This run uses the ASAP7 PDK with modified .lib files. The gates' delay, capacitance and power values were changed, so the results differ from those of the original ASAP7. The other PDK files (.lef, .gds, wire RC) are unchanged.

## config.mk

```make
export PLATFORM = asap7
export DESIGN_NAME = exec_sequencer_flat
export DESIGN_NICKNAME = d
export VERILOG_FILES = /design/src/rtl/exec_sequencer_if.sv /design/src/rtl/exec_sequencer.sv /design/src/flat_wrapper.sv
export SDC_FILE = /design/constraint.sdc
export NUM_CORES = 1
export LEC_CHECK = 0
export ABC_AREA = 1
export BUFFER_PORTS_ARGS = -buffer_cell BUFx2_ASAP7_75t_R
export CAP_MARGIN = 40
export CORE_ASPECT_RATIO = 0.9
export CORE_MARGIN = 1.5
export CORE_UTILIZATION = 45
export CORNER = WC
export CTS_BUF_LIST = BUFx2_ASAP7_75t_R
export DETAILED_ROUTE_END_ITERATION = 16
export GPL_ROUTABILITY_DRIVEN = 0
export PLACE_DENSITY = 0.75
export SLEW_MARGIN = 10
export SYNTH_ARGS = -nofsm -noshare
export SYNTH_HDL_FRONTEND = slang
export SYNTH_SLANG_ARGS = --single-unit
export WC_NLDM_LIB_FILES = /design/modified/asap7sc7p5t_AO_RVT_SS_nldm_211120.lib /design/modified/asap7sc7p5t_INVBUF_RVT_SS_nldm_220122.lib /design/modified/asap7sc7p5t_OA_RVT_SS_nldm_211120.lib /design/modified/asap7sc7p5t_SIMPLE_RVT_SS_nldm_211120.lib /design/modified/asap7sc7p5t_SEQ_RVT_SS_nldm_220123.lib
```

## constraint.sdc

```tcl
# times in ps, capacitances in fF
create_clock -name clk -period 370 [get_ports clk]
set_input_delay 37 -clock clk [delete_from_list [all_inputs] [get_ports clk]]
set_output_delay 37 -clock clk [all_outputs]
set_load 0.5 [all_outputs]
```

## src/rtl/exec_sequencer_if.sv

```systemverilog
// rtl/exec_sequencer_if.sv - instruction handshake and execute-unit bus for exec_sequencer
//
// Signals:
//   instr_valid   source -> sequencer  instruction word available
//   instr_ready   sequencer -> source  instruction accepted this cycle (FETCH only)
//   instr[7:0]    source -> sequencer  [7:4] opcode, [3:0] register address
//   ex_opcode     sequencer -> exec    captured opcode
//   ex_operand    sequencer -> exec    captured register address
//   ex_data       sequencer -> exec    rf[ex_operand], combinational
//   ex_result     exec -> sequencer    registered result, one-cycle latency
//   ex_write_addr exec -> sequencer    registered destination address
//
// Modports: master = sequencer side, slave = instruction source / execute unit side.

interface exec_sequencer_if;
  logic       instr_valid;
  logic       instr_ready;
  logic [7:0] instr;
  logic [3:0] ex_opcode;
  logic [3:0] ex_operand;
  logic [7:0] ex_data;
  logic [7:0] ex_result;
  logic [3:0] ex_write_addr;

  modport master (
    input  instr_valid,
    input  instr,
    input  ex_result,
    input  ex_write_addr,
    output instr_ready,
    output ex_opcode,
    output ex_operand,
    output ex_data
  );

  modport slave (
    output instr_valid,
    output instr,
    output ex_result,
    output ex_write_addr,
    input  instr_ready,
    input  ex_opcode,
    input  ex_operand,
    input  ex_data
  );
endinterface

```

## src/rtl/exec_sequencer.sv

```systemverilog
// rtl/exec_sequencer.sv - FETCH/ISSUE/WB instruction sequencer with 16x8 register file
//
// Ports:
//   clk, rst_n        clock, asynchronous active-low reset
//   start             leaves IDLE or HALTED, ignored elsewhere
//   bus               exec_sequencer_if.master (instruction handshake + execute unit)
//   busy              high in FETCH, ISSUE, WB
//   halted            high in HALTED
//   dbg_addr/dbg_data combinational register-file read port
//   retire_cnt        retired-instruction counter, only when EXEC_SEQ_PERF_EN is defined
//
// Parameter RF_INIT: reset value of every register-file entry.
// Optional feature macro: EXEC_SEQ_PERF_EN (adds retire_cnt).

module exec_sequencer #(
  parameter logic [7:0] RF_INIT = 8'h00
) (
  input  logic              clk,
  input  logic              rst_n,
  input  logic              start,
  exec_sequencer_if.master  bus,
  output logic              busy,
  output logic              halted,
  input  logic [3:0]        dbg_addr,
  output logic [7:0]        dbg_data
`ifdef EXEC_SEQ_PERF_EN
  ,
  output logic [15:0]       retire_cnt
`endif
);

  typedef enum logic [2:0] {
    S_IDLE,
    S_FETCH,
    S_ISSUE,
    S_WB,
    S_HALTED
  } state_t;

  localparam logic [3:0] OP_HALT = 4'hF;

  state_t     state;
  state_t     state_next;
  logic [7:0] instr_q;
  logic [7:0] rf [16];
  logic       capture;
  logic       wb_en;
  logic       ready;

  // State register and captured instruction.
  always_ff @(posedge clk or negedge rst_n) begin
    if (!rst_n) begin
      state   <= S_IDLE;
      instr_q <= 8'h00;
    end else begin
      state <= state_next;
      if (capture) begin
        instr_q <= bus.instr;
      end
    end
  end

  // Register file. Reset wins over a write pending in WB, so an
  // interrupted instruction leaves no trace.
  always_ff @(posedge clk or negedge rst_n) begin
    if (!rst_n) begin
      for (int i = 0; i < 16; i++) begin
        rf[i] <= RF_INIT;
      end
    end else if (wb_en) begin
      rf[bus.ex_write_addr] <= bus.ex_result;
    end
  end

  // Next-state and control decode.
  always_comb begin
    state_next = state;
    ready      = 1'b0;
    capture    = 1'b0;
    wb_en      = 1'b0;
    case (state)
      S_IDLE: begin
        if (start) begin
          state_next = S_FETCH;
        end
      end
      S_FETCH: begin
        ready = 1'b1;
        if (bus.instr_valid) begin
          capture = 1'b1;
          // HALT words are captured (visible on ex_opcode) but never reach WB.
          if (bus.instr[7:4] == OP_HALT) begin
            state_next = S_HALTED;
          end else begin
            state_next = S_ISSUE;
          end
        end
      end
      S_ISSUE: begin
        // Execute unit samples ex_* at this closing edge.
        state_next = S_WB;
      end
      S_WB: begin
        wb_en      = 1'b1;
        state_next = S_FETCH;
      end
      S_HALTED: begin
        if (start) begin
          state_next = S_FETCH;
        end
      end
      default: begin
        state_next = S_IDLE;
      end
    endcase
  end

  assign bus.instr_ready = ready;
  assign bus.ex_opcode   = instr_q[7:4];
  assign bus.ex_operand  = instr_q[3:0];
  // Both read ports see the pre-edge contents while WB is writing.
  assign bus.ex_data     = rf[instr_q[3:0]];
  assign dbg_data        = rf[dbg_addr];

  assign busy   = (state == S_FETCH) || (state == S_ISSUE) || (state == S_WB);
  assign halted = (state == S_HALTED);

`ifdef EXEC_SEQ_PERF_EN
  logic [15:0] retire_q;

  // Counts completed write-backs; wraps naturally at 16 bits.
  always_ff @(posedge clk or negedge rst_n) begin
    if (!rst_n) begin
      retire_q <= 16'h0000;
    end else if (wb_en) begin
      retire_q <= retire_q + 16'h0001;
    end
  end

  assign retire_cnt = retire_q;
`endif

endmodule

```

## src/flat_wrapper.sv

```systemverilog
// flat-port wrapper written by rule: the top's interface ports become plain ports
module exec_sequencer_flat 
#(
  parameter logic [7:0] RF_INIT = 8'h00
)
  (clk, rst_n, start, busy, halted, dbg_addr, dbg_data, bus_instr_valid, bus_instr, bus_ex_result, bus_ex_write_addr, bus_instr_ready, bus_ex_opcode, bus_ex_operand, bus_ex_data);
  exec_sequencer_if bus_i ();
  input  logic clk;
  input  logic rst_n;
  input  logic start;
  output logic busy;
  output logic halted;
  input  logic [3:0] dbg_addr;
  output logic [7:0] dbg_data;
  input wire logic [$bits(bus_i.instr_valid)-1:0] bus_instr_valid;
  input wire logic [$bits(bus_i.instr)-1:0] bus_instr;
  input wire logic [$bits(bus_i.ex_result)-1:0] bus_ex_result;
  input wire logic [$bits(bus_i.ex_write_addr)-1:0] bus_ex_write_addr;
  output wire logic [$bits(bus_i.instr_ready)-1:0] bus_instr_ready;
  output wire logic [$bits(bus_i.ex_opcode)-1:0] bus_ex_opcode;
  output wire logic [$bits(bus_i.ex_operand)-1:0] bus_ex_operand;
  output wire logic [$bits(bus_i.ex_data)-1:0] bus_ex_data;
  assign bus_i.instr_valid = bus_instr_valid;
  assign bus_i.instr = bus_instr;
  assign bus_i.ex_result = bus_ex_result;
  assign bus_i.ex_write_addr = bus_ex_write_addr;
  assign bus_instr_ready = bus_i.instr_ready;
  assign bus_ex_opcode = bus_i.ex_opcode;
  assign bus_ex_operand = bus_i.ex_operand;
  assign bus_ex_data = bus_i.ex_data;
  exec_sequencer #(.RF_INIT(RF_INIT)) u_core (.clk(clk), .rst_n(rst_n), .start(start), .bus(bus_i), .busy(busy), .halted(halted), .dbg_addr(dbg_addr), .dbg_data(dbg_data));
endmodule
```

## asap7_excerpts/config.mk

```make
# Excerpt of asap7/config.mk
# A value set with ?= is a default, which the design's own settings replace.
export DONT_USE_CELLS          = *x1p*_ASAP7* *xp*_ASAP7*
export DONT_USE_CELLS          += SDF* ICG*
export PLACE_DENSITY ?= 0.60
export MIN_ROUTING_LAYER       ?= M2
export MIN_CLK_ROUTING_LAYER   ?= M4
export MAX_ROUTING_LAYER       ?= M7
```

## asap7_excerpts/tech.lef

```lef
# Excerpt of asap7/lef/asap7_tech_1x_201209.lef
LAYER M1
  TYPE ROUTING ;
  DIRECTION VERTICAL ;
  PITCH 0.036 ;
  WIDTH 0.018 ;
END M1
LAYER M2
  TYPE ROUTING ;
  DIRECTION HORIZONTAL ;
  WIDTH 0.018 ;
  PITCH 0.045 0.036 ;
END M2
LAYER M3
  TYPE ROUTING ;
  DIRECTION VERTICAL ;
  PITCH 0.036 ;
  WIDTH 0.018 ;
END M3
LAYER M4
  TYPE ROUTING ;
  DIRECTION HORIZONTAL ;
  PITCH 0.048 ;
  WIDTH 0.024 ;
END M4
LAYER M5
  TYPE ROUTING ;
  DIRECTION VERTICAL ;
  PITCH 0.048 ;
  WIDTH 0.024 ;
END M5
LAYER M6
  TYPE ROUTING ;
  DIRECTION HORIZONTAL ;
  PITCH 0.064 ;
  WIDTH 0.032 ;
END M6
LAYER M7
  TYPE ROUTING ;
  DIRECTION VERTICAL ;
  PITCH 0.064 ;
  WIDTH 0.032 ;
  TYPE ROUTING ;
  DIRECTION VERTICAL ;
END M7
# Excerpt of asap7/lef/asap7sc7p5t_28_R_1x_220121a.lef
SITE asap7sc7p5t
  CLASS CORE ;
  SIZE 0.054 BY 0.270 ;
END asap7sc7p5t
```

## asap7_excerpts/setRC.tcl

```tcl
# Excerpt of asap7/setRC.tcl
# Resistance in kohm and capacitance in fF, per um of wire. Final timing uses extracted values instead.
set_layer_rc -layer M2 -resistance 4.62311E-02 -capacitance 1.84542E-01
set_layer_rc -layer M3 -resistance 3.63251E-02 -capacitance 1.53955E-01
set_layer_rc -layer M4 -resistance 2.03083E-02 -capacitance 1.89434E-01
set_layer_rc -layer M5 -resistance 1.93005E-02 -capacitance 1.71593E-01
set_layer_rc -layer M6 -resistance 1.18619E-02 -capacitance 1.76146E-01
set_layer_rc -layer M7 -resistance 1.25311E-02 -capacitance 1.47030E-01
set_wire_rc -signal -resistance 3.23151E-02 -capacitance 1.73323E-01
set_wire_rc -clock -resistance 5.13971E-02 -capacitance 1.44549E-01
```

## asap7_excerpts/modified/cells.lib

```liberty
/* Modified .lib (not the original ASAP7 values) */
/* An excerpt, not the whole library; the values are the modified ones that the flow read. It holds,
   for a selection of cell families, the type with the most instances after synthesis (run 1). Some
   cells of the worst setup path after layout (run 1) are included. Some of that path's arcs have
   their delay table, with only the index points near the path's slews and loads. Of an arc's
   conditions, only those that set its delay on the path are kept. The other tables are samples, cut
   to their first index points. All files have the units and conditions of the first. Other cells,
   attributes and tables are omitted. */
/* /design/modified/asap7sc7p5t_AO_RVT_SS_nldm_211120.lib (modified) */
library (asap7sc7p5t_AO_RVT_SS_nldm_211120) {
  delay_model : table_lookup;
  capacitive_load_unit (1,ff);
  leakage_power_unit : "1pW";
  time_unit : "1ps";
  voltage_unit : "1V";
  input_threshold_pct_fall : 50;
  input_threshold_pct_rise : 50;
  nom_voltage : 0.63;
  output_threshold_pct_fall : 50;
  output_threshold_pct_rise : 50;
  slew_lower_threshold_pct_fall : 10;
  slew_lower_threshold_pct_rise : 10;
  slew_upper_threshold_pct_fall : 90;
  slew_upper_threshold_pct_rise : 90;
  lu_table_template (delay_template_7x7_x1) {
    variable_1 : input_net_transition;
    variable_2 : total_output_net_capacitance;
  }
  power_lut_template (power_template_7x7_x1) {
    variable_1 : input_transition_time;
    variable_2 : total_output_net_capacitance;
  }
  cell (AOI21x1_ASAP7_75t_R) {
    area : 0.11664;
    leakage_power () {
      value : 1139.53;
    }
    pin (Y) {
      direction : output;
      function : "(!A1 * !B) + (!A2 * !B)";
      timing () {
        related_pin : "B";
        timing_sense : negative_unate;
        timing_type : combinational;
        when : "(A1 * !A2)";
        cell_fall (delay_template_7x7_x1) {
          index_1 ("5, 10, 20, 40");
          index_2 ("0.36, 0.72, 1.44");
          values ( \
            "6.1096, 7.24428, 9.5111", \
            "7.56844, 8.74427, 10.9554", \
            "10.0012, 11.5193, 14.0327", \
            "13.3854, 15.5241, 18.8932" \
          );
        }
      }
      internal_power () {
        related_pin : "B";
        when : "(!A1 * !A2)";
        rise_power (power_template_7x7_x1) {
          index_1 ("5, 10");
          index_2 ("0.36, 0.72, 1.44");
          values ( \
            "0.290945, 0.294508, 0.297974", \
            "0.285931, 0.287821, 0.292725" \
          );
        }
      }
    }
    pin (A1) {
      direction : input;
      capacitance : 1.1324;
    }
    pin (A2) {
      direction : input;
      capacitance : 0.973887;
    }
    pin (B) {
      direction : input;
      capacitance : 1.17298;
    }
  }
}
/* /design/modified/asap7sc7p5t_INVBUF_RVT_SS_nldm_220122.lib (modified) */
library (asap7sc7p5t_INVBUF_RVT_SS_nldm_211120) {
  lu_table_template (delay_template_7x7_x1) {
    variable_1 : input_net_transition;
    variable_2 : total_output_net_capacitance;
  }
  cell (BUFx2_ASAP7_75t_R) {
    area : 0.0729;
    leakage_power () {
      value : 829.796;
    }
    pin (Y) {
      direction : output;
      function : "A";
    }
    pin (A) {
      direction : input;
      capacitance : 0.460915;
    }
  }
  cell (BUFx3_ASAP7_75t_R) {
    area : 0.08748;
    pin (Y) {
      direction : output;
      function : "A";
      timing () {
        related_pin : "A";
        timing_sense : positive_unate;
        timing_type : combinational;
        cell_fall (delay_template_7x7_x1) {
          index_1 ("10, 20, 40, 80, 160");
          index_2 ("1.44, 2.88, 5.76, 11.52");
          values ( \
            "22.9958, 25.9421, 30.8492, 39.5425", \
            "26.1752, 29.1244, 34.0434, 42.7441", \
            "32.2241, 35.1509, 40.0885, 48.7855", \
            "41.4415, 44.6489, 49.8027, 58.694", \
            "53.5302, 57.0049, 62.6533, 71.78" \
          );
        }
      }
    }
    pin (A) {
      direction : input;
      capacitance : 0.534813;
    }
  }
  cell (INVx1_ASAP7_75t_R) {
    area : 0.04374;
    leakage_power () {
      value : 318.221;
    }
    pin (Y) {
      direction : output;
      function : "!A";
    }
    pin (A) {
      direction : input;
      capacitance : 0.457225;
    }
  }
  cell (INVx6_ASAP7_75t_R) {
    area : 0.11664;
    pin (Y) {
      direction : output;
      function : "!A";
      timing () {
        related_pin : "A";
        timing_sense : negative_unate;
        timing_type : combinational;
        cell_rise (delay_template_7x7_x1) {
          index_1 ("20, 40");
          index_2 ("5.76, 11.52");
          values ( \
            "17.4062, 24.0107", \
            "23.1976, 31.8364" \
          );
        }
      }
    }
    pin (A) {
      direction : input;
      capacitance : 2.55321;
    }
  }
}
/* /design/modified/asap7sc7p5t_OA_RVT_SS_nldm_211120.lib (modified) */
library (asap7sc7p5t_OA_RVT_SS_nldm_211120) {
  lu_table_template (delay_template_7x7_x1) {
    variable_1 : input_net_transition;
    variable_2 : total_output_net_capacitance;
  }
  cell (OA21x2_ASAP7_75t_R) {
    area : 0.10206;
    leakage_power () {
      value : 1547.32;
    }
    pin (Y) {
      direction : output;
      function : "(A1 * B) + (A2 * B)";
      timing () {
        related_pin : "A1";
        timing_sense : positive_unate;
        timing_type : combinational;
        cell_rise (delay_template_7x7_x1) {
          index_1 ("5, 10, 20");
          index_2 ("1.44, 2.88, 5.76");
          values ( \
            "38.6525, 46.0794, 59.042", \
            "40.6124, 48.0494, 61.0163", \
            "45.0313, 52.4329, 65.4097" \
          );
        }
      }
    }
    pin (A1) {
      direction : input;
      capacitance : 0.554045;
    }
    pin (A2) {
      direction : input;
      capacitance : 0.586358;
    }
    pin (B) {
      direction : input;
      capacitance : 0.574137;
    }
  }
}
/* /design/modified/asap7sc7p5t_SIMPLE_RVT_SS_nldm_211120.lib (modified) */
library (asap7sc7p5t_SIMPLE_RVT_SS_nldm_211120) {
  lu_table_template (delay_template_7x7_x1) {
    variable_1 : input_net_transition;
    variable_2 : total_output_net_capacitance;
  }
  power_lut_template (power_template_7x7_x1) {
    variable_1 : input_transition_time;
    variable_2 : total_output_net_capacitance;
  }
  cell (AND2x2_ASAP7_75t_R) {
    area : 0.08748;
    leakage_power () {
      value : 1874.52;
    }
    pin (Y) {
      direction : output;
      function : "(A * B)";
      timing () {
        related_pin : "A";
        timing_sense : positive_unate;
        timing_type : combinational;
        cell_rise (delay_template_7x7_x1) {
          index_1 ("5, 10");
          index_2 ("1.44, 2.88, 5.76");
          values ( \
            "32.298, 38.7741, 50.1805", \
            "33.9256, 40.3985, 51.8129" \
          );
        }
      }
    }
    pin (A) {
      direction : input;
      capacitance : 0.375897;
    }
    pin (B) {
      direction : input;
      capacitance : 0.411926;
    }
  }
  cell (NAND2x1_ASAP7_75t_R) {
    area : 0.08748;
    leakage_power () {
      value : 683.333;
    }
    pin (Y) {
      direction : output;
      function : "(!A) + (!B)";
      timing () {
        related_pin : "A";
        timing_sense : negative_unate;
        timing_type : combinational;
        cell_rise (delay_template_7x7_x1) {
          index_1 ("10, 20, 40");
          index_2 ("0.72, 1.44, 2.88");
          values ( \
            "13.236, 17.05, 24.4845", \
            "16.0545, 19.8454, 27.2802", \
            "21.3674, 25.7089, 33.2727" \
          );
        }
        cell_fall (delay_template_7x7_x1) {
          index_1 ("20, 40, 80");
          index_2 ("1.44, 2.88");
          values ( \
            "14.304, 19.3601", \
            "17.7193, 23.4703", \
            "22.7093, 29.7681" \
          );
        }
      }
      timing () {
        related_pin : "B";
        timing_sense : negative_unate;
        timing_type : combinational;
        cell_rise (delay_template_7x7_x1) {
          index_1 ("10, 20, 40, 80");
          index_2 ("1.44, 2.88");
          values ( \
            "14.9415, 22.4067", \
            "17.6326, 25.1749", \
            "23.2163, 30.9858", \
            "31.0566, 41.5741" \
          );
        }
      }
      internal_power () {
        related_pin : "B";
        rise_power (power_template_7x7_x1) {
          index_1 ("5, 10, 20");
          index_2 ("0.72, 1.44");
          values ( \
            "0.219864, 0.226741", \
            "0.210834, 0.219445", \
            "0.203823, 0.208467" \
          );
        }
      }
    }
    pin (A) {
      direction : input;
      capacitance : 0.897152;
    }
    pin (B) {
      direction : input;
      capacitance : 0.896711;
    }
  }
  cell (NOR2x1_ASAP7_75t_R) {
    area : 0.08748;
    leakage_power () {
      value : 1041.45;
    }
    pin (Y) {
      direction : output;
      function : "(!A * !B)";
      timing () {
        related_pin : "A";
        timing_sense : negative_unate;
        timing_type : combinational;
        cell_rise (delay_template_7x7_x1) {
          index_1 ("5, 10, 20");
          index_2 ("0.72, 1.44, 2.88");
          values ( \
            "11.5741, 15.4337, 23.0686", \
            "12.9287, 16.817, 24.4833", \
            "15.2738, 19.1911, 26.904" \
          );
        }
      }
    }
    pin (A) {
      direction : input;
      capacitance : 1.07183;
    }
    pin (B) {
      direction : input;
      capacitance : 1.08945;
    }
  }
  cell (TIEHIx1_ASAP7_75t_R) {
    area : 0.04374;
    leakage_power () {
      value : 0.722253;
    }
    pin (H) {
      direction : output;
      function : "1";
    }
  }
}
/* /design/modified/asap7sc7p5t_SEQ_RVT_SS_nldm_220123.lib (modified) */
library (asap7sc7p5t_SEQ_RVT_SS_nldm_220123) {
  lu_table_template (delay_template_7x7) {
    variable_1 : input_net_transition;
    variable_2 : total_output_net_capacitance;
  }
  power_lut_template (passive_power_template_7x1) {
    variable_1 : input_transition_time;
  }
  cell (DFFASRHQNx1_ASAP7_75t_R) {
    area : 0.37908;
    leakage_power () {
      value : 2682.94;
    }
    pin (QN) {
      direction : output;
      function : "IQN";
      timing () {
        related_pin : "CLK";
        timing_sense : non_unate;
        timing_type : rising_edge;
        cell_fall (delay_template_7x7) {
          index_1 ("40, 80, 160");
          index_2 ("0.72, 1.44");
          values ( \
            "128.97, 141.966", \
            "144.282, 157.329", \
            "166.077, 179.103" \
          );
        }
      }
    }
    pin (CLK) {
      direction : input;
      capacitance : 0.468701;
      internal_power () {
        when : "(!D * !RESETN * !SETN * !QN)";
        rise_power (passive_power_template_7x1) {
          index_1 ("5, 10, 20");
          values ( \
            "0.29293, 0.29076, 0.287324" \
          );
        }
      }
    }
    pin (D) {
      direction : input;
      capacitance : 0.570036;
    }
    pin (RESETN) {
      direction : input;
      capacitance : 0.760347;
    }
    pin (SETN) {
      direction : input;
      capacitance : 1.10852;
    }
    ff (IQN,IQNN) {
      clear : "!SETN";
      clocked_on : "CLK";
      next_state : "!D";
      preset : "!RESETN";
    }
  }
}
```

Results with the modified .lib:
; ---- Word level (Yosys, flattened, before mapping)
; Cells that the tools add are included.
[totals]
regBits = 139
inputBits = 28
output_inout_bits = 27
word_cells = 55
[op_classes]
order_cmp = 4
eq_ne = 7
mux = 17
bitwise_logic = 3
n_reduce_logical = 6
[op_table]
columns = operator, n
row1 = bitwise mux 128 bit, 1
row2 = binary-select mux 8 bit (select 4 bit), 2
row3 = 2-to-1 mux 8 bit, 5
row4 = demux 8 bit (select 4 bit), 1
row5 = "greater-or-equal comparator 5 bit, second input constant", 3
row6 = inverter 4 -> 5 bit, 3
row7 = case mux 3 bit (4 select lines), 1
row8 = 2-to-1 mux 3 bit, 3
row9 = "equality test 3 x 2 -> 1 bit, second input constant", 2
row10 = "< comparator 5 x 1 -> 1 bit, second input constant", 1
row11 = "equality test 4 bit, second input constant", 1
row12 = 2-to-1 mux 1 bit, 4
row13 = "equality test 3 x 1 -> 1 bit, second input constant", 1
row14 = "equality test 3 bit, second input constant", 1
row15 = logical NOT 3 bit, 1
row16 = logical OR 1 bit, 2
row17 = "inequality test 2 x 1 -> 1 bit, second input constant", 1
row18 = "inequality test 2 bit, second input constant", 1
row19 = AND reduction 2 bit, 1
row20 = OR reduction 2 bit, 1
row21 = logical AND 1 bit, 1

; ---- Longest topological paths before layout
; Gate-level depths: netlist (run 1).
[logic_depth]
depth_word = 6
mapped_depth = 8
depth_no_buf = 7

; ---- Worst setup path before layout (run 1)
; Ideal clock, no wire load.
[synth_path]
path_type = reg2reg
start = register u_core.state[2]
end = register u_core.rf[0] (netlist name)
setup_ps = 48.5
arrival_time_ps = 374.3
t_required_ps = 321.5
path_slack_ps = -52.8
path_stages_with_launch = 9
path_buffers = 2
synth_period_minus_slack_ps = 422.8
path_cell_list = DFFASRHQNx1 -> INVx2 -> NOR2x2 -> NAND2x2 -> NOR2x1 -> BUFx4f -> BUFx6f -> AO21x1 -> NAND2x1
[synth_via]
elab_chain_cells = 2
[synth_rtl]
columns = item, line_no
row1 = from (decl), exec_sequencer.sv:42  ; state_t state;
row2 = from (signal assigned), exec_sequencer.sv:56  ; state <= state_next;
row3 = equality test 3 x 2 -> 1 bit, exec_sequencer.sv:81  ; case (state)
row4 = 2-to-1 mux 1 bit, exec_sequencer.sv:81
row5 = "to (signal, indexed assignment)", exec_sequencer.sv:71  ; rf[bus.ex_write_addr] <= bus.ex_result;
row6 = to (decl), exec_sequencer.sv:45  ; logic [7:0] rf [16];
; No other way between the ends.
; A chain may end at the register's enable or synchronous reset.

; ---- Worst setup path in the final report (run 1)
[layout_path]
start = register u_core.instr_q[1]
end = output bus_ex_data[0]
[layout_via]
elab_chain_cells = 4
[layout_rtl]
columns = item, line_no
row1 = from (decl), exec_sequencer.sv:44  ; logic [7:0] instr_q;
row2 = from (signal assigned), exec_sequencer.sv:58  ; instr_q <= bus.instr;
row3 = inverter 4 -> 5 bit (not written as such), exec_sequencer.sv:122  ; assign bus.ex_data = rf[instr_q[3:0]];
row4 = binary-select mux 8 bit (select 4 bit), exec_sequencer.sv:122
row5 = 2-to-1 mux 8 bit (not written as such) (2 in a row), exec_sequencer.sv:122
row6 = to (decl), flat_wrapper.sv:22  ; output wire logic [$bits(bus_i.ex_data)-1:0] bus_ex_data;
; No other way between the ends. The select of a mux whose other input is x is not followed.

; ---- The excerpt's cells in the synthesized netlist (run 1)
[synth_cell_usage]
columns = lib_cell, n, area_um2
row1 = NAND2x1, 496, 43.390
row2 = AOI21x1, 194, 22.628
row3 = DFFASRHQNx1, 139, 52.692
row4 = BUFx2, 81, 5.905
row5 = INVx1, 75, 3.280
row6 = BUFx3, 11, 0.962
row7 = NOR2x1, 8, 0.700
row8 = AND2x2, 3, 0.262
row9 = OA21x2, 1, 0.102
row10 = TIEHIx1, 1, 0.044
row11 = other types (9), 270, 33.753
row12 = total, 1279, 163.719

; ---- Worst setup path after layout (run 1), arc by arc
; Loads are pin plus wire capacitance. Wire resistance can move a delay away from a plain table lookup.
[layout_launch]
path_type = reg2out
launch_clk_at_ps = 111.5
[layout_arcs]
columns = lib_cell, arc, edge_in_out, wire_delay_in_ps, input_slew_ps, output_load_fF, arc_delay_ps, out_arrival_ps
row1 = DFFASRHQNx1, CLK->QN, rise->fall, 0.0, 55.6, 1.11, 142.0, 253.5
row2 = BUFx3, A->Y, fall->fall, 0.0, 55.3, 8.53, 46.8, 300.4
row3 = INVx6, A->Y, fall->rise, 2.4, 34.8, 9.19, 25.6, 328.4
row4 = BUFx12f, A->Y, rise->rise, 2.2, 35.5, 8.76, 28.3, 359.0
row5 = AOI21x1, B->Y, rise->fall, 2.9, 18.9, 0.94, 11.9, 373.8
row6 = NAND2x1, B->Y, fall->rise, 0.1, 23.4, 1.79, 20.3, 394.2
row7 = AOI21x1, A1->Y, rise->fall, 0.3, 28.3, 1.07, 16.1, 410.6
row8 = NAND2x1, A->Y, fall->rise, 0.1, 17.4, 1.63, 20.0, 430.7
row9 = NAND2x1, A->Y, rise->fall, 0.2, 26.7, 2.29, 18.3, 449.2
row10 = BUFx3, A->Y, fall->fall, 0.8, 22.2, 0.73, 25.4, 475.4
[layout_path_end]
arrival_time_ps = 475.4
t_required_ps = 333.0
path_slack_ps = -142.4

Results with the modified .lib:
==> results of run 1 <==
[cells by family (layout without fill, tap and decap cells)]
logic type	count (synthesis)	in the layout
AO/OA/AOI/OAI	303	303
buffers and inverters	192	502
flip-flops	139	139
other	1	139
AND/OR/NAND/NOR	644	644
[flip-flops by register name, indices dropped and copies added, names as in the netlist]
register        cells
u_core.rf         128
u_core.instr_q      8
u_core.state        3
[metal layers]
metal | global-route usage | up-vias | share of wire
M1 | - | 4816 | -
M2 | 0.2477 | 7379 | 0.31
M3 | 0.2428 | 1080 | 0.54
M4 | 0.02263 | 108 | 0.13
M5 | 0.02018 | 0 | 0.023
M6 | 0 | 0 | 0
M7 | 0 | - | 0
[metrics by stage]
stage / cells / worst slack (ps) / TNS, ps
4_1_cts: 1827 / -142.6 / -8140
3_3_place_gp: 1604 / -30.62 / -2122
5_1_grt: 1859 / -166.1 / -10557
2_1_floorplan: 1417 / -47.84 / -4604
3_5_place_dp: 1604 / -34.86 / -2402
6_report: 1859 / -142.4 / -9035
[how the worst max path moves through the flow]
stage	endpoint	slack [ps]	depth (start not counted)	from
floorplan	u_core.rf[0]	-48	8	u_core.state[2]
global placement	u_core.rf[1]	-31	8	u_core.state[2]
detailed placement	u_core.rf[17]	-35	8	u_core.state[2]
CTS	bus_ex_data[0]	-143	9	u_core.instr_q[1]
global route	bus_ex_data[5]	-166	9	u_core.instr_q[1]
finish	bus_ex_data[0]	-142	9	u_core.instr_q[1]
[final cells by class]
type	count	area, µm²
clock buffer	18	1.312
clock inverter	14	3.324
fill	1647	144.3
inverter	82	4.053
multi-input combinational	947	101.2
sequential	139	52.69
tap	132	3.849
tie	139	6.080
timing repair buffer	388	41.16
[worst reg2reg max path, delay by kind of cell, from the launching register on]
| family | cells | stage delay, ps |
|---|---|---|
| DFF | 1 | 153 |
| buffers and inverters | 4 | 119 |
| and+or+nand+nor | 4 | 108 |
| AOI/OAI and AO/OA | 1 | 32 |
[power by group]
group / total (mW) / internal [mW] / leakage [nW] / switching, mW
Clock: 0.219 / 0.0591 / 21.2 / 0.160
Sequential: 0.960 / 0.818 / 222 / 0.141
Combinational: 1.64 / 0.807 / 1020 / 0.828
[layout by cell type, fill, tap and decap left out, types with 3 or more instances in the layout]
cell and count:
CKINVDCx5p33 3, BUFx3 166, NOR2x1 6, NAND3x1 125, BUFx4f 6, NOR2x2 5, NAND2x1 460, NAND2x2 39
DFFASRHQNx1 139, INVx2 12, INVx6 6, TIEHIx1 139, AOI21x1 194, BUFx6f 65, NAND3x2 4, BUFx12f 28
AO21x1 108, INVx1 66, CKINVDCx6p67 3, BUFx2 139
[timing repair]
action	4_1_cts	5_1_grt
setup buffers	96	24
setup endpoints to repair	151	164
endpoints found under the hold margin	238	15
hold buffers	86	6
pin swaps	60	36
gates cloned	9	4
==> flow_summary.yaml, run 1 <==
placement:
  dp_hpwl_um: 2770
  io_buffers: 54
  dpl_cell_area_um2: 181.2
run_status:
  failed_checks: "setup timing"
  status: "finished, violations left"
cells_and_area:
  fin_util: 0.5970
  design_area_um2: 213.7
  synthToLayoutAreaGrowth_pct: 30.54
  drive_above_1_share: 0.2831
  nets: 1742
  n_antenna_cell: 0
die:
  initial_utilization: 0.4574
  placementRows: 66
  die_area_um2: 487.4
  die_h_um: 21.10
  die_x_um: 23.11
  pin_count: 55
  coreArea_um2: 358.0
detailed_routing:
  num_vias: 13380
  drc: 0
  wl_m3_um: 2417
  wl_m4_um: 604
  drt_pre_antenna_iters: 4
  routed_wl_um: 4505
  wl_m2_um: 1381
  ant_nets: 0
  wire_per_inst_um: 2.423
  dr.first_iter.drc_count: 195
  via_per_inst: 7.199
sta:
  final.min_clock_period_ps: 512.4
  fin_crit_sh: 1.385
  final-setup-viol-count: 153
  fmax_mhz: 1951
  fin_worst_skew_ps: 10.92
  holdWs_ps: 6.566
  drv_slew: 0
  worst_pin_slew_ps: 192.6
  grt_setup_unrepaired: "true"
  hold_violations: 0
  relSlewSlack: 0.3983
  fin_ws_ps: -142.4
setup_path:
  r2r_cells: 9
  cp_max_fo: 7
  required_ps: 333
  cp-start-kind: "flip-flop"
  critPathTopFamily: "flip-flops"
  cpMaxStageDelayCell: "DFFASRHQNx1"
  timing.critical_path.mode_cell: "NAND2x1"
  path_class: "reg -> out"
  worstReg2RegStart: "u_core.state[2]"
  endpoint_kind: "primary output"
  crit_arrival_ps: 475
  cpPeakStageDelay_ps: 142
  cp_cell_sequence: "BUFx3, INVx6, BUFx12f, AOI21x1, NAND2x1, AOI21x1, NAND2x1, NAND2x1, BUFx3"
  reg2reg_to: "u_core.rf[75]"
  r2r_setup_slack_ps: -76
  crit_buf_inv: 4
cts:
  clkLatencyLatePin_ps: 113
  cts.path.max_buffers: 2
  cts_tree: "done"
  cts.sinks: 139
  htree_levels: 4
  root_buffer: "BUFx2"
  numCtsBuffers: 17
  clk_pin_slew_ps: 59
global_route:
  track_usage: 0.1107
  grt_pass1_wl_um: 6812
  grt_pass1_vias: 12030
  grt_max_degree: 60
  grt_overflow_total: 0
synth:
  synthTopCellsByArea: "DFFASRHQNx1, NAND2x1, AOI21x1"
  ys_top_cells_by_count: "NAND2x1, AOI21x1, DFFASRHQNx1"
  synth-compound-area-share: 0.1965
  yosys.cell_count.top_type: "NAND2x1"
  ys_seq_area_frac: 0.3218
  synthFlopType: "DFFASRHQNx1"
  ys_warn_count: 1
  ys_seq_elements: 139
  synth_fa_ha_area_frac: 0
  synth_xor_xnor_area_share: 0
  synth_top_cell_area_share: 0.3218
  async_reset_ff_frac: 1.000
  ys_types: 19
  synth_comb_area_leader: "simple AND/OR/NAND/NOR gates"
  yosys.area_share.simple: 0.4037
  syn_area_per_cell_um2: 0.1280
  synth_area_um2: 163.7
  synthCells: 1279
  yosysTopAreaCell: "DFFASRHQNx1"
min_path:
  worstHoldStart: "bus_ex_write_addr[0]"
  hold_path.class: "in -> reg"
  hold_end: "u_core.rf[69]"
  whs_path_depth: 6
job:
  max_cap_viol_count: 0
power_and_ir_drop:
  power_mw: 2.814
  ir_worst_vdd_v: 0.004871
  p_per_area_mw_per_mm2: 13170
  total_leakage_power_nw: 1268
Power figures use the tool's default switching activity.
==> run 2, diff against run 1 <==
- ABC_AREA: 1 -> not set
Results with the modified .lib:
==> run 2 against run 1 <==
  * The run still ends with setup timing unresolved
  * Sequential share of layout area up 4.7 points
  * First-iteration DRC count up 39%
  * Sequential cell count unchanged
  * Core utilization up 2.9 points
  * Clock-buffer cell count down 1
  * Combinational power down 6%
  * Largest cell class unchanged
  * Highest routed layer unchanged
==> flow_summary.yaml, run 2 <==
cells_and_area:
  largest-register: "u_core.rf"
  final_cell_mix: "BUFx3, DFFASRHQNx1, TIEHIx1"
  synthToLayoutAreaGrowth_pct: 36.56
  ff_latch_area_um2: 52.69
  largest_reg_flops: 128
  fin_util: 0.6256
  reg_top3: "u_core.rf: 128 flops, u_core.instr_q: 8 flops, u_core.state: 3 flops"
  filler_cell_count: 1394
  mostFrequentLayoutCell: "BUFx3"
  nets: 1520
  multi_input_area_um2: 64.25
  n_antenna_cell: 0
  drive_above_1_share: 0.5023
run_status:
  failed_checks: "setup timing"
  status: "finished, violations left"
detailed_routing:
  num_vias: 11880
  drc: 0
  ant_nets: 0
  wl_m3_um: 1988
  drt_pre_antenna_iters: 5
  wl_m4_um: 559
  wl_m2_um: 1210
  routed_wl_um: 3829
  wire_per_inst_um: 2.359
  dr.first_iter.drc_count: 272
  via_per_inst: 7.318
setup_path:
  startpoint: "u_core.instr_q[1]"
  endpoint_kind: "primary output"
  crit_arrival_ps: 552
  cp-start-kind: "flip-flop"
  cp_max_fo: 7
  worstReg2RegStart: "u_core.state[0]"
  path_class: "reg -> out"
  required_ps: 333
sta:
  final-setup-viol-count: 159
  relSlewSlack: 0.3184
  final.min_clock_period_ps: 588.6
  drv_slew: 0
  fmax_mhz: 1699
  fin_crit_sh: 1.591
  fin_worst_skew_ps: 13.82
  hold_violations: 0
  grt_setup_unrepaired: "true"
  fin_ws_ps: -218.6
  worst_pin_slew_ps: 218.1
power_and_ir_drop:
  ir_worst_vdd_v: 0.005455
  total_leakage_power_nw: 1097
  p_per_area_mw_per_mm2: 14730
  power_mw: 2.641
synth:
  yosysTopAreaCell: "DFFASRHQNx1"
  synthCells: 994
  synth_top_cell_area_share: 0.4015
  ys_top_cells_by_count: "DFFASRHQNx1, NAND2x1, INVx1"
  synthTopCellsByArea: "DFFASRHQNx1, OA211x2, NAND2x1"
  ys_warn_count: 1
  synthFlopType: "DFFASRHQNx1"
  ys_types: 29
  ys_seq_elements: 139
  syn_area_per_cell_um2: 0.1320
  async_reset_ff_frac: 1.000
  synth_area_um2: 131.2
  ys_seq_area_frac: 0.4015
cts:
  cts.path.max_buffers: 2
  cts.sinks: 139
  htree_levels: 4
  root_buffer: "BUFx2"
  clkLatencyLatePin_ps: 114
  cts_tree: "done"
  numCtsBuffers: 17
  clk_pin_slew_ps: 62
die:
  die_area_um2: 403.2
  die_h_um: 19.20
  placementRows: 59
  coreArea_um2: 286.5
  initial_utilization: 0.4581
  die_x_um: 21
  pin_count: 55
placement:
  dp_hpwl_um: 2543
  io_buffers: 54
global_route:
  grt_pass1_wl_um: 5654
  grt_pass1_vias: 10460
  grt_overflow_total: 0
  grt_max_degree: 43
  track_usage: 0.1125
min_path:
  worstHoldStart: "bus_instr_valid"
  hold_path.class: "in -> reg"
job:
  max_cap_viol_count: 0
-- run 2: cell families (layout without fill, tap and decap cells) --
logic type	Yosys count	count (layout)	share of synthesized area
simple gates	332	332	0.2324
other cells	1	139	0.0003333
flops	139	139	0.4015
buf+inv	221	594	0.1130
compound gates	301	301	0.2527
-- run 2: repair_timing --
action	CTS	global route
pin swaps	60	22
hold buffers	69	1
endpoints found under the hold margin	204	1
setup buffers	48	23
gates cloned	8	2
endpoints found under the setup margin	160	164
-- run 2: area by class of cell --
| class | count | share of cell area |
|---|---|---|
| multi-input cells | 633 | 0.3585 |
| flip-flops and latches | 139 | 0.2940 |
| repair buffers | 421 | 0.2315 |
| inverters | 139 | 0.03563 |
| tie cells | 139 | 0.03392 |
| well taps | 118 | 0.01920 |
| clock inverters | 15 | 0.01847 |
| clock buffers | 17 | 0.006915 |
| repair inverters | 2 | 0.001871 |
-- run 2: critical path, stage by stage, from the launching register on --
cell and delay, ps:
DFFASRHQNx1 144, BUFx3 47, BUFx2 37, OA211x2 64, OA33x2 83, AND3x2 40
BUFx2 25
-- run 2: metrics by stage --
| stage | area (µm²) | instances | setup slack, ps | hold slack, ps | TNS [ps] |
|---|---|---|---|---|---|
| 4_1_cts | 176.3 | 1599 | -217.2 | 2.300 | -10607 |
| 2_1_floorplan | 138.4 | 1132 | -72.00 | -2.264 | -8332 |
| 5_1_grt | 179.2 | 1623 | -239.9 | 0.08125 | -13018 |
| 6_report | 179.2 | 1623 | -218.6 | 4.609 | -11657 |
| 3_5_place_dp | 158.0 | 1444 | -88.80 | 43.81 | -6704 |
| 3_3_place_gp | 158.0 | 1444 | -83.75 | 42.64 | -6451 |
-- run 2: report_power, final --
part | switching, mW | total (mW) | internal [mW]
clock network | 0.156 | 0.213 | 0.0573
logic | 0.571 | 1.54 | 0.967
registers | 0.0940 | 0.889 | 0.795
total | 0.821 | 2.64 | 1.82
-- run 2: worst paths after layout --
check / to / slack [ps] / cells past startpoint
worst max-delay path: bus_ex_data[7] / -219 / 6
worst min-delay path: u_core.instr_q[7] / 5 / 5
worst max register to register: u_core.rf[116] / -80 / 8
worst min register to register: u_core.rf[6] / 136 / 2
max in group asynchronous: u_core.rf[86] / 210 / 8
min in group asynchronous: u_core.rf[25] / 8 / 7
-- run 2: layer usage --
| metal | global-route usage | vias up | part of all wire |
|---|---|---|---|
| M1 | - | 4298 | - |
| M2 | 0.2540 | 6471 | 0.32 |
| M3 | 0.2445 | 1020 | 0.52 |
| M4 | 0.02877 | 88 | 0.15 |
| M5 | 0.01830 | 0 | 0.018 |
| M6 | 0 | 0 | 0 |
| M7 | 0 | - | 0 |
